`config.mk`:
```
export PLATFORM = asap7
export DESIGN_NAME = uart_rx_fifo
export DESIGN_NICKNAME = d
export VERILOG_FILES = /design/src/rtl/uart_rx_fifo.sv
export SDC_FILE = /design/constraint.sdc
export NUM_CORES = 1
export LEC_CHECK = 0
export BUFFER_PORTS_ARGS = -buffer_cell BUFx2_ASAP7_75t_R
export CELL_PAD_IN_SITES_DETAIL_PLACEMENT = 1
export CELL_PAD_IN_SITES_GLOBAL_PLACEMENT = 1
export CORE_MARGIN = 1.2
export CORE_UTILIZATION = 51
export CORNER = WC
export CTS_CLUSTER_SIZE = 20
export DETAILED_ROUTE_END_ITERATION = 7
export PLACE_DENSITY_LB_ADDON = 0.1
export SKIP_LAST_GASP = 1
export SLEW_MARGIN = 20
export SYNTH_ARGS = -nofsm -noshare
export SYNTH_HDL_FRONTEND = slang
export SYNTH_SLANG_ARGS = --single-unit
```
`constraint.sdc`:
```
# times in ps, capacitances in fF
create_clock -name clk -period 730 [get_ports clk]
set_clock_uncertainty 10 [all_clocks]
set_input_delay 146 -clock clk [delete_from_list [all_inputs] [get_ports clk]]
set_output_delay 146 -clock clk [all_outputs]
set_load 1 [all_outputs]
```
`src/rtl/uart_rx_fifo.sv`:
```
// uart_rx_fifo: oversampled UART receiver feeding a flagged receive FIFO with RTS flow control.
// Line-break detection is compiled in when UART_RX_BREAK_DET_EN is defined.
module uart_rx_fifo #(
  parameter int unsigned OSR        = 16,
  parameter int unsigned FIFO_DEPTH = 8,
  parameter int unsigned RTS_THRESH = 6
) (
  input  logic                            clk,
  input  logic                            rst_n,
  input  logic                            tick,
  input  logic                            rx,
  input  logic [1:0]                      data_bit_num,
  input  logic                            stop_bit_num,
  input  logic                            parity_en,
  input  logic                            parity_type,
  output logic [7:0]                      rx_data,
  output logic                            rx_perr,
  output logic                            rx_ferr,
  output logic                            rx_valid,
  input  logic                            rx_ready,
  output logic [$clog2(FIFO_DEPTH+1)-1:0] fifo_level,
  output logic                            overrun,
  input  logic                            ovr_clr,
  output logic                            rts_n,
  output logic                            break_det
);

  localparam int unsigned CntW = $clog2(OSR);
  localparam int unsigned PtrW = $clog2(FIFO_DEPTH);
  localparam int unsigned LvlW = $clog2(FIFO_DEPTH + 1);
  localparam logic [CntW-1:0] HalfCnt = CntW'(OSR / 2 - 1);
  localparam logic [CntW-1:0] LastCnt = CntW'(OSR - 1);

  typedef enum logic [2:0] {
    StIdle,
    StStart,
    StData,
    StParity,
    StStop
`ifdef UART_RX_BREAK_DET_EN
    , StBrk
`endif
  } state_e;

  // Two-flop synchroniser; resets to the idle (mark) level so reset never looks like a start bit.
  logic rx_meta_q, rxs_q;

  always_ff @(posedge clk or negedge rst_n) begin
    if (!rst_n) begin
      rx_meta_q <= 1'b1;
      rxs_q     <= 1'b1;
    end else begin
      rx_meta_q <= rx;
      rxs_q     <= rx_meta_q;
    end
  end

  state_e          state_q, state_d;
  logic [CntW-1:0] tick_cnt_q, tick_cnt_d;
  logic [2:0]      bit_cnt_q, bit_cnt_d;
  logic            stop_cnt_q, stop_cnt_d;
  logic [7:0]      data_q, data_d;
  logic            perr_q, perr_d;
  logic            ferr_q, ferr_d;
  logic [1:0]      cfg_dbits_q, cfg_dbits_d;
  logic            cfg_stop_q, cfg_stop_d;
  logic            cfg_pen_q, cfg_pen_d;
  logic            cfg_ptype_q, cfg_ptype_d;
  logic            stop_ferr;
  logic            push;
  logic [9:0]      push_word;

  assign stop_ferr = ferr_q | ~rxs_q;
  assign push_word = {perr_q, stop_ferr, data_q};

`ifdef UART_RX_BREAK_DET_EN
  logic par_bit_q, par_bit_d;
  logic brk_hit;
  logic break_det_q;
`endif

  always_comb begin
    state_d     = state_q;
    tick_cnt_d  = tick_cnt_q;
    bit_cnt_d   = bit_cnt_q;
    stop_cnt_d  = stop_cnt_q;
    data_d      = data_q;
    perr_d      = perr_q;
    ferr_d      = ferr_q;
    cfg_dbits_d = cfg_dbits_q;
    cfg_stop_d  = cfg_stop_q;
    cfg_pen_d   = cfg_pen_q;
    cfg_ptype_d = cfg_ptype_q;
    push        = 1'b0;
`ifdef UART_RX_BREAK_DET_EN
    par_bit_d   = par_bit_q;
    brk_hit     = 1'b0;
`endif
    if (tick) begin
      tick_cnt_d = tick_cnt_q + CntW'(1);
      unique case (state_q)
        StIdle: begin
          tick_cnt_d = '0;
          if (!rxs_q) begin
            state_d     = StStart;
            cfg_dbits_d = data_bit_num;
            cfg_stop_d  = stop_bit_num;
            cfg_pen_d   = parity_en;
            cfg_ptype_d = parity_type;
            data_d      = '0;
            perr_d      = 1'b0;
            ferr_d      = 1'b0;
            bit_cnt_d   = '0;
            stop_cnt_d  = 1'b0;
`ifdef UART_RX_BREAK_DET_EN
            par_bit_d   = 1'b0;
`endif
          end
        end
        StStart: begin
          if (tick_cnt_q == HalfCnt) begin
            tick_cnt_d = '0;
            state_d    = rxs_q ? StIdle : StData;
          end
        end
        StData: begin
          if (tick_cnt_q == LastCnt) begin
            tick_cnt_d        = '0;
            data_d[bit_cnt_q] = rxs_q;
            bit_cnt_d         = bit_cnt_q + 3'd1;
            // {1, dbits} is the index of the last data bit (4..7).
            if (bit_cnt_q == {1'b1, cfg_dbits_q}) begin
              state_d = cfg_pen_q ? StParity : StStop;
            end
          end
        end
        StParity: begin
          if (tick_cnt_q == LastCnt) begin
            tick_cnt_d = '0;
            perr_d     = ((^data_q) ^ rxs_q) != cfg_ptype_q;
            state_d    = StStop;
`ifdef UART_RX_BREAK_DET_EN
            par_bit_d  = rxs_q;
`endif
          end
        end
        StStop: begin
          if (tick_cnt_q == LastCnt) begin
            tick_cnt_d = '0;
            ferr_d     = stop_ferr;
            if (stop_cnt_q == cfg_stop_q) begin
              state_d = StIdle;
`ifdef UART_RX_BREAK_DET_EN
              if ((data_q == 8'h00) && !par_bit_q && stop_ferr) begin
                brk_hit = 1'b1;
                state_d = StBrk;
              end else begin
                push = 1'b1;
              end
`else
              push = 1'b1;
`endif
            end else begin
              stop_cnt_d = 1'b1;
            end
          end
        end
`ifdef UART_RX_BREAK_DET_EN
        StBrk: begin
          tick_cnt_d = '0;
          if (rxs_q) state_d = StIdle;
        end
`endif
        default: begin
          tick_cnt_d = '0;
          state_d    = StIdle;
        end
      endcase
    end
  end

  always_ff @(posedge clk or negedge rst_n) begin
    if (!rst_n) begin
      state_q     <= StIdle;
      tick_cnt_q  <= '0;
      bit_cnt_q   <= '0;
      stop_cnt_q  <= 1'b0;
      data_q      <= '0;
      perr_q      <= 1'b0;
      ferr_q      <= 1'b0;
      cfg_dbits_q <= '0;
      cfg_stop_q  <= 1'b0;
      cfg_pen_q   <= 1'b0;
      cfg_ptype_q <= 1'b0;
    end else begin
      state_q     <= state_d;
      tick_cnt_q  <= tick_cnt_d;
      bit_cnt_q   <= bit_cnt_d;
      stop_cnt_q  <= stop_cnt_d;
      data_q      <= data_d;
      perr_q      <= perr_d;
      ferr_q      <= ferr_d;
      cfg_dbits_q <= cfg_dbits_d;
      cfg_stop_q  <= cfg_stop_d;
      cfg_pen_q   <= cfg_pen_d;
      cfg_ptype_q <= cfg_ptype_d;
    end
  end

`ifdef UART_RX_BREAK_DET_EN
  always_ff @(posedge clk or negedge rst_n) begin
    if (!rst_n) begin
      par_bit_q   <= 1'b0;
      break_det_q <= 1'b0;
    end else begin
      par_bit_q   <= par_bit_d;
      break_det_q <= brk_hit;
    end
  end

  assign break_det = break_det_q;
`else
  assign break_det = 1'b0;
`endif

  // Receive FIFO: show-ahead, head is read straight out of the storage flops.
  logic [9:0]      mem_q [FIFO_DEPTH];
  logic [PtrW-1:0] wr_ptr_q, rd_ptr_q;
  logic [LvlW-1:0] level_q, level_d;
  logic            full, pop, wr_en, ovr_set;
  logic            overrun_q, rts_n_q;

  assign full    = (level_q == LvlW'(FIFO_DEPTH));
  assign pop     = rx_valid & rx_ready;
  assign wr_en   = push & (~full | pop);
  assign ovr_set = push & full & ~pop;

  always_comb begin
    level_d = level_q;
    case ({wr_en, pop})
      2'b10:   level_d = level_q + LvlW'(1);
      2'b01:   level_d = level_q - LvlW'(1);
      default: level_d = level_q;
    endcase
  end

  always_ff @(posedge clk or negedge rst_n) begin
    if (!rst_n) begin
      for (int unsigned i = 0; i < FIFO_DEPTH; i++) mem_q[i] <= '0;
      wr_ptr_q  <= '0;
      rd_ptr_q  <= '0;
      level_q   <= '0;
      overrun_q <= 1'b0;
      rts_n_q   <= 1'b1;
    end else begin
      if (wr_en) begin
        mem_q[wr_ptr_q] <= push_word;
        wr_ptr_q        <= wr_ptr_q + PtrW'(1);
      end
      if (pop) rd_ptr_q <= rd_ptr_q + PtrW'(1);
      level_q <= level_d;
      if (ovr_set) begin
        overrun_q <= 1'b1;
      end else if (ovr_clr) begin
        overrun_q <= 1'b0;
      end
      rts_n_q <= (level_q >= LvlW'(RTS_THRESH));
    end
  end

  assign rx_data    = mem_q[rd_ptr_q][7:0];
  assign rx_ferr    = mem_q[rd_ptr_q][8];
  assign rx_perr    = mem_q[rd_ptr_q][9];
  assign rx_valid   = (level_q != '0);
  assign fifo_level = level_q;
  assign overrun    = overrun_q;
  assign rts_n      = rts_n_q;

endmodule
```
==> run_results.csv, run 1 <==
group,metric,value,unit
yosys,synth_top_flop_cell,"DFFASRHQNx1",
floorplanning,fp.dieW,16.3,microns
critical_path,cpLargestDelayFamily,"buffers and inverters",
final_layout,post_route_cells_drive_above_1_share,0.310,
critical_path,crit-reg2reg-launch,"tick_cnt_q[0]",
hold_path,worst_hold_path_type,"in -> reg",
yosys,synth_xor_area_frac,0.0357,
floorplanning,boundaryPins,29,
final_layout,fillerInstances,1297,
floorplanning,placement_rows,50,
route,detail_route.vias_per_cell,7.24,
clock_tree,tritoncts_clock_tree,"built",
critical_path,crit_path_max_fanout,49,
route,routed_wl,2040,microns
critical_path,timing.setup.critical_path_class,"reg -> out",
floorplanning,die-height,16.3,microns
power_and_ir_drop,p_leak,1120,nW
critical_path,critPathMaxStageDelay,113,ps
yosys,synth-seq-area-share,0.461,
yosys,synth_area_leaders,"DFFASRHQNx1, AOI21x1, AND2x2",
power_and_ir_drop,post-layout-total-power,605,uW
yosys,combinational_family_with_the_most_area_after_synthesis,"compound AO/OA/AOI/OAI gates",
place,portBuffers,27,
timing,fin_setup_tns,0,ps
place,place_ws,97.0,ps
critical_path,startpoint,"rd_ptr_q[0]",
route,wl_m2,771,microns
critical_path,worst-endpoint-arrival,537,ps
timing,setup_ws,36.6,ps
power_and_ir_drop,largest_voltage_drop_on_the_vdd_net,0.00168,V
final_layout,layout.nets,803,
status,outcome,"complete, no violations",
place,place_inst,872,
timing,worst_pin_slew,215,ps
route,routed-wl-m3,1080,microns
clock_tree,clock_path_buffers,2,
timing,rsz0062_at_grt,"false",
clock_tree,clock-root-buffer,"BUFx4",
timing,maxClockFrequency,1440,MHz
critical_path,setup.worst_path.end_class,"output pin",
yosys,synth-compound-area-share,0.236,
yosys,ys_warn_count,1,
route,wire_per_inst,2.25,microns
place,routabilityCongestion,0.557,
yosys,syn_avg_cell_area,0.146,sq um
yosys,synthesis_stage_register_bit_count,120,
run,maxCapViolations,0,
clock_tree,path_clk_slew,22,ps
floorplanning,floorplan.initialDensity,0.529,
timing,setup_violations,0,
yosys,post_synth_inst_count,675,
grt,grt_pass1_vias,6275,
timing,fin_crit,693,ps
final_layout,finish.cell_count_without_fillers,903,
place,hpwlAfterDp,1440,microns
clock_tree,cts_setup_buffers,0,
grt,maximum_number_of_pins_on_one_net_before_global_route_repair,55,
floorplanning,fp.dieArea,266,sq um
yosys,synth_cell_types,34,
timing,slew_headroom,0.327,
grt,wire_length_of_the_first_global_routing_pass,3280,microns
final_layout,most-common-layout-cells,"DFFASRHQNx1, TIEHIx1, AOI21x1",
critical_path,crit_start_category,"flip-flop",
clock_tree,cts_hold_repair.buffers,0,
critical_path,crit_chain,"BUFx3 > NAND2x1 > OA211x2 > OR3x1 > OA21x2 > BUFx2",
yosys,syn-cell-area,98.8,sq um
critical_path,critical_path.slowest_cell,"BUFx3",
final_layout,utilization,0.592,
hold_path,timing.hold.worst.start,"rx",
route,vias,6540,
yosys,synthDominantCellAreaShare,0.461,
route,wl_m4,150,microns
yosys,largest_area_contributor_in_the_synthesized_netlist,"DFFASRHQNx1",
clock_tree,cts_buffers,17,
critical_path,worstPathRequired,574,ps
clock_tree,post_cts_resized,0,
final_layout,syn2layout_area_growth,11.8,%
grt,globalRouteTotalUtil,0.0965,
grt,globalRouteOverflowTotal,0,
timing,timing_max_transition_violations_final,0,
clock_tree,clock_tree.htree_level_count,4,
critical_path,critical_path_buf_inv_count,2,
floorplanning,coreArea,187,sq um
yosys,synthArstFlopShare,1.00,
power_and_ir_drop,power_density,5480,nW/um^2
clock_tree,clock_sinks,120,
clock_tree,worst_skew_pair_latency,122,ps
route,route.detailed.drc,0,
yosys,post_synth_fa_ha_maj_area_fraction,0.00207,
final_layout,antenna_cells_inserted,0,
timing,timing.final.hold_violations,0,
yosys,yosys.area_share.simple,0.196,
route,drt_iter0_markers,197,
route,1st_pass_router_iterations,4,
timing,final.period_utilization,0.950,
route,ant_nets,0,
## cells in the mapped netlist, types with 18 or more instances
cell type and instances:
OAI21x1 18, BUFx2 46, DFFASRHQNx1 120, XNOR2x2 19, AOI21x1 72, AND2x2 64, OA21x2 37, AO21x1 37
OR3x1 21, NAND2x1 58, INVx1 57, OA211x2 30
## where the power goes
part           switching [mW]  internal [mW]  total (mW)
Combinational           0.125          0.122       0.247
Clock                  0.0607          0.112       0.173
Sequential             0.0265          0.158       0.185
Total                   0.212          0.392       0.605
## sequential cells by signal (all words and copies together) (netlist names)
| name | count |
|---|---|
| mem_q | 80 |
| data_q | 8 |
| fifo_level | 4 |
| tick_cnt_q | 4 |
| bit_cnt_q | 3 |
| rd_ptr_q | 3 |
| state_q | 3 |
| wr_ptr_q | 3 |
| cfg_dbits_q | 2 |
| cfg_pen_q | 1 |
| cfg_ptype_q | 1 |
| cfg_stop_q | 1 |
| ferr_q | 1 |
| overrun | 1 |
| perr_q | 1 |
| rts_n | 1 |
| rx_meta_q | 1 |
| rxs_q | 1 |
| stop_cnt_q | 1 |
## path summary, 6_finish.rpt
path	end	slack, ps	depth (start not counted)
worst min-delay path	rx_meta_q	13	1
worst max register to register	mem_q[10]	88	5
max in group asynchronous	mem_q[69]	485	2
worst min register to register	rxs_q	58	1
worst max-delay path	rx_data[3]	37	6
min in group asynchronous	mem_q[25]	42	1
## worst reg2reg max path, delay by kind of cell (launching register included)
| kind | cells | stage delay (ps) |
|---|---|---|
| flops | 1 | 123 |
| compound gates | 1 | 18 |
| simple gates | 4 | 450 |
## through the flow
step | hold WS [ps] | instance area, sq um
floorplan | 57.2 | 104
global placement | 57.6 | 105
detailed placement | 58.5 | 105
CTS | 10.3 | 110
global route | 6.20 | 110
finish | 13.5 | 110
## per-layer routing
layer	part of all wire	global-route usage
M6	0	0
M3	0.53	0.206
M2	0.38	0.223
M7	0	0
M4	0.074	0.0196
M5	0.015	0.0207
## final cells by class
class,count,area [sq um],share of cell area
repair buffers,33,2.52,0.0228
inverters,57,2.49,0.0226
tie cells,121,5.29,0.0479
clock inverters,4,0.306,0.00277
well taps,100,2.92,0.0264
flip-flops and latches,120,45.5,0.412
clock buffers,27,5.06,0.0458
multi-input cells,441,46.4,0.420
## cell families (layout without fill, tap and decap cells)
| kind of cell | after synthesis | count (layout) |
|---|---|---|
| simple gates | 210 | 210 |
| compound gates | 208 | 208 |
| buf+inv | 112 | 121 |
| other cells | 2 | 121 |
| fa+ha+maj | 1 | 1 |
| flops | 120 | 120 |
| xor+xnor | 22 | 22 |
Power figures use the tool's default switching activity.
==> run 2, diff against run 1 <==
--- a/config.mk
+++ b/config.mk
@@ -5,7 +5,7 @@
 export SDC_FILE = /design/constraint.sdc
 export NUM_CORES = 1
 export LEC_CHECK = 0
-export BUFFER_PORTS_ARGS = -buffer_cell BUFx2_ASAP7_75t_R
+export BUFFER_PORTS_ARGS = -buffer_cell BUFx4_ASAP7_75t_R
 export CELL_PAD_IN_SITES_DETAIL_PLACEMENT = 1
 export CELL_PAD_IN_SITES_GLOBAL_PLACEMENT = 1
 export CORE_MARGIN = 1.2
==> run 2 against run 1 <==
  * Die area is the same
  * Cell area grew 0.70%
  * Core utilization grew 0.41 points
  * Global-route usage grew 0.31 points
  * Sequential power is essentially flat
  * Non-clock buffer count grew 2
  * Hold slack gained 8.5 ps
  * Wire length grew 1.8%
  * Count of clock-buffer cells in the layout is the same
  * Critical path type unchanged
  * Critical endpoint is now rx_data[5]
  * Largest cell class unchanged
  * Largest power group unchanged
==> run_results.csv, run 2 (synthesis gave the netlist of run 1 again) <==
group,metric,value,unit
status,outcome,"complete, no violations",
final_layout,finalInstanceArea,111,sq um
hold_path,worst_hold_path_endpoint,"rx_meta_q",
route,wl_m2,786,microns
critical_path,cpLargestDelayFamily,"buffers and inverters",
route,routed-wl-m3,1110,microns
critical_path,crit_path_max_fanout,14,
clock_tree,clock_tree.htree_level_count,4,
route,ant_nets,0,
critical_path,crit_start_category,"flip-flop",
place,portBuffers,27,
final_layout,top_register,"mem_q",
route,wl_m4,149,microns
critical_path,critical_path_cell_count,6,
final_layout,most-common-layout-cells,"DFFASRHQNx1, TIEHIx1, AOI21x1",
final_layout,syn2layout_area_growth,12.6,%
hold_path,worst_hold_path_type,"in -> reg",
route,vias,6571,
power_and_ir_drop,largest_voltage_drop_on_the_vdd_net,0.00207,V
grt,maximum_number_of_pins_on_one_net_before_global_route_repair,72,
floorplanning,die-height,16.3,microns
timing,timing.final.hold_violations,0,
route,detail_route.vias_per_cell,7.26,
grt,wire_length_of_the_first_global_routing_pass,3360,microns
route,wire_per_inst,2.29,microns
critical_path,setup.worst_path.end_class,"output pin",
timing,timing_max_transition_violations_final,0,
route,route.detailed.drc,0,
place,place_area,106,sq um
timing,slew_headroom,0.233,
final_layout,reg.largest.list,"mem_q x80, data_q x8",
hold_path,timing.hold.worst.start,"rx",
floorplanning,placement_rows,50,
timing,maxClockFrequency,1440,MHz
critical_path,timing.rr.end,"mem_q[10]",
clock_tree,post_cts_resized,0,
critical_path,crit_chain,"INVx1 > BUFx2 > OAI21x1 > AO21x1 > OA21x2 > BUFx4",
critical_path,critical_path_buf_inv_count,3,
route,1st_pass_router_iterations,4,
critical_path,timing.setup.critical_path_class,"reg -> out",
final_layout,layout.nets,805,
final_layout,antenna_cells_inserted,0,
timing,final.period_utilization,0.952,
final_layout,finish.cell_count_without_fillers,905,
place,routabilityCongestion,0.571,
clock_tree,path_clk_slew,22,ps
critical_path,worst-endpoint-arrival,539,ps
clock_tree,cts_buffers,17,
route,drt_iter0_markers,148,
critical_path,critPathMaxStageDelay,96,ps
critical_path,crit-reg2reg-launch,"tick_cnt_q[0]",
final_layout,post_route_cells_drive_above_1_share,0.312,
clock_tree,clock_path_buffers,2,
floorplanning,coreArea,187,sq um
timing,setup_violations,0,
clock_tree,cts_setup_buffers,0,
clock_tree,tritoncts_clock_tree,"built",
grt,globalRouteOverflowTotal,0,
floorplanning,boundaryPins,29,
critical_path,critical_path.slowest_cell,"INVx1",
place,place_inst,874,
floorplanning,fp.dieW,16.3,microns
clock_tree,clock-root-buffer,"BUFx4",
power_and_ir_drop,power_density,5510,nW/um^2
critical_path,reg2reg_depth,5,
clock_tree,worst_skew_pair_latency,125,ps
floorplanning,fp.dieArea,266,sq um
timing,worst_pin_slew,245,ps
grt,grt_pass1_vias,6427,
route,routed_wl,2070,microns
clock_tree,clock_sinks,120,
hold_path,hold-path-cell-count,1,
floorplanning,floorplan.initialDensity,0.529,
place,hpwlAfterDp,1470,microns
run,maxCapViolations,0,
timing,fin_crit,695,ps
final_layout,flip_flop_count_of_the_largest_register_all_copies_and_words_added,80,
critical_path,rrSetupSlack,91,ps
timing,rsz0062_at_grt,"false",
critical_path,worstPathRequired,574,ps
grt,globalRouteTotalUtil,0.0997,
clock_tree,cts_hold_repair.buffers,0,
power_and_ir_drop,p_leak,1140,nW
timing,fin_setup_tns,0,ps
==> run 2: cell count changes in the layout (fill, tap and decap cells not counted) <==
cell   delta
BUFx2    -22
BUFx4    +26
BUFx5     -1
BUFx8     -1
INVx3     -1
INVx4     +1
==> run 2: how the worst max path moves through the flow <==
stage,to,start
after floorplan,fifo_level[2],tick_cnt_q[0]
after global placement,mem_q[11],tick_cnt_q[0]
after detailed placement,mem_q[10],tick_cnt_q[0]
after CTS,rx_data[5],rd_ptr_q[1]
after global routing,rx_data[5],rd_ptr_q[1]
final,rx_data[5],rd_ptr_q[1]
==> run 2: layout make-up <==
cell class / instances / area [sq um]
clock buffers: 27 / 4.96
clock inverters: 4 / 0.321
fillers: 1306 / 75.4
inverters: 57 / 2.49
multi-input cells: 441 / 46.4
flip-flops and latches: 120 / 45.5
well taps: 100 / 2.92
tie cells: 121 / 5.29
repair buffers: 35 / 3.38
==> run 2: metal layers <==
| layer | up-vias | part of all wire | GRT usage |
|---|---|---|---|
| M7 | - | 0 | 0 |
| M6 | 0 | 0 | 0 |
| M5 | 0 | 0.012 | 0.0175 |
| M4 | 31 | 0.072 | 0.0241 |
| M3 | 317 | 0.54 | 0.217 |
| M2 | 3855 | 0.38 | 0.224 |
| M1 | 2368 | - | - |
==> run 2: worst register-to-register path, delay by kind of cell (launching register included) <==
kind               cells  stage delay [ps]
AOI/OAI and AO/OA      1               19
and+or+nand+nor        4              448
DFF                    1              123
==> run 2: power breakdown <==
part           switching, mW  internal [mW]  leakage [nW]  total, mW
Combinational          0.125          0.131           708      0.257
Sequential            0.0267          0.158           327      0.185
Clock                 0.0608          0.110           105      0.171
==> run 2: through the flow <==
stage               setup WS [ps]  hold WS (ps)   util  power (mW)
finish                       35.2          22.0  0.596       0.613
detailed placement           97.1          59.3  0.568       0.444
global route                 18.1          14.6  0.596       0.634
global placement              113          57.6  0.568       0.438
floorplan                     171          57.2      -       0.394
CTS                          34.8          20.9  0.596       0.615
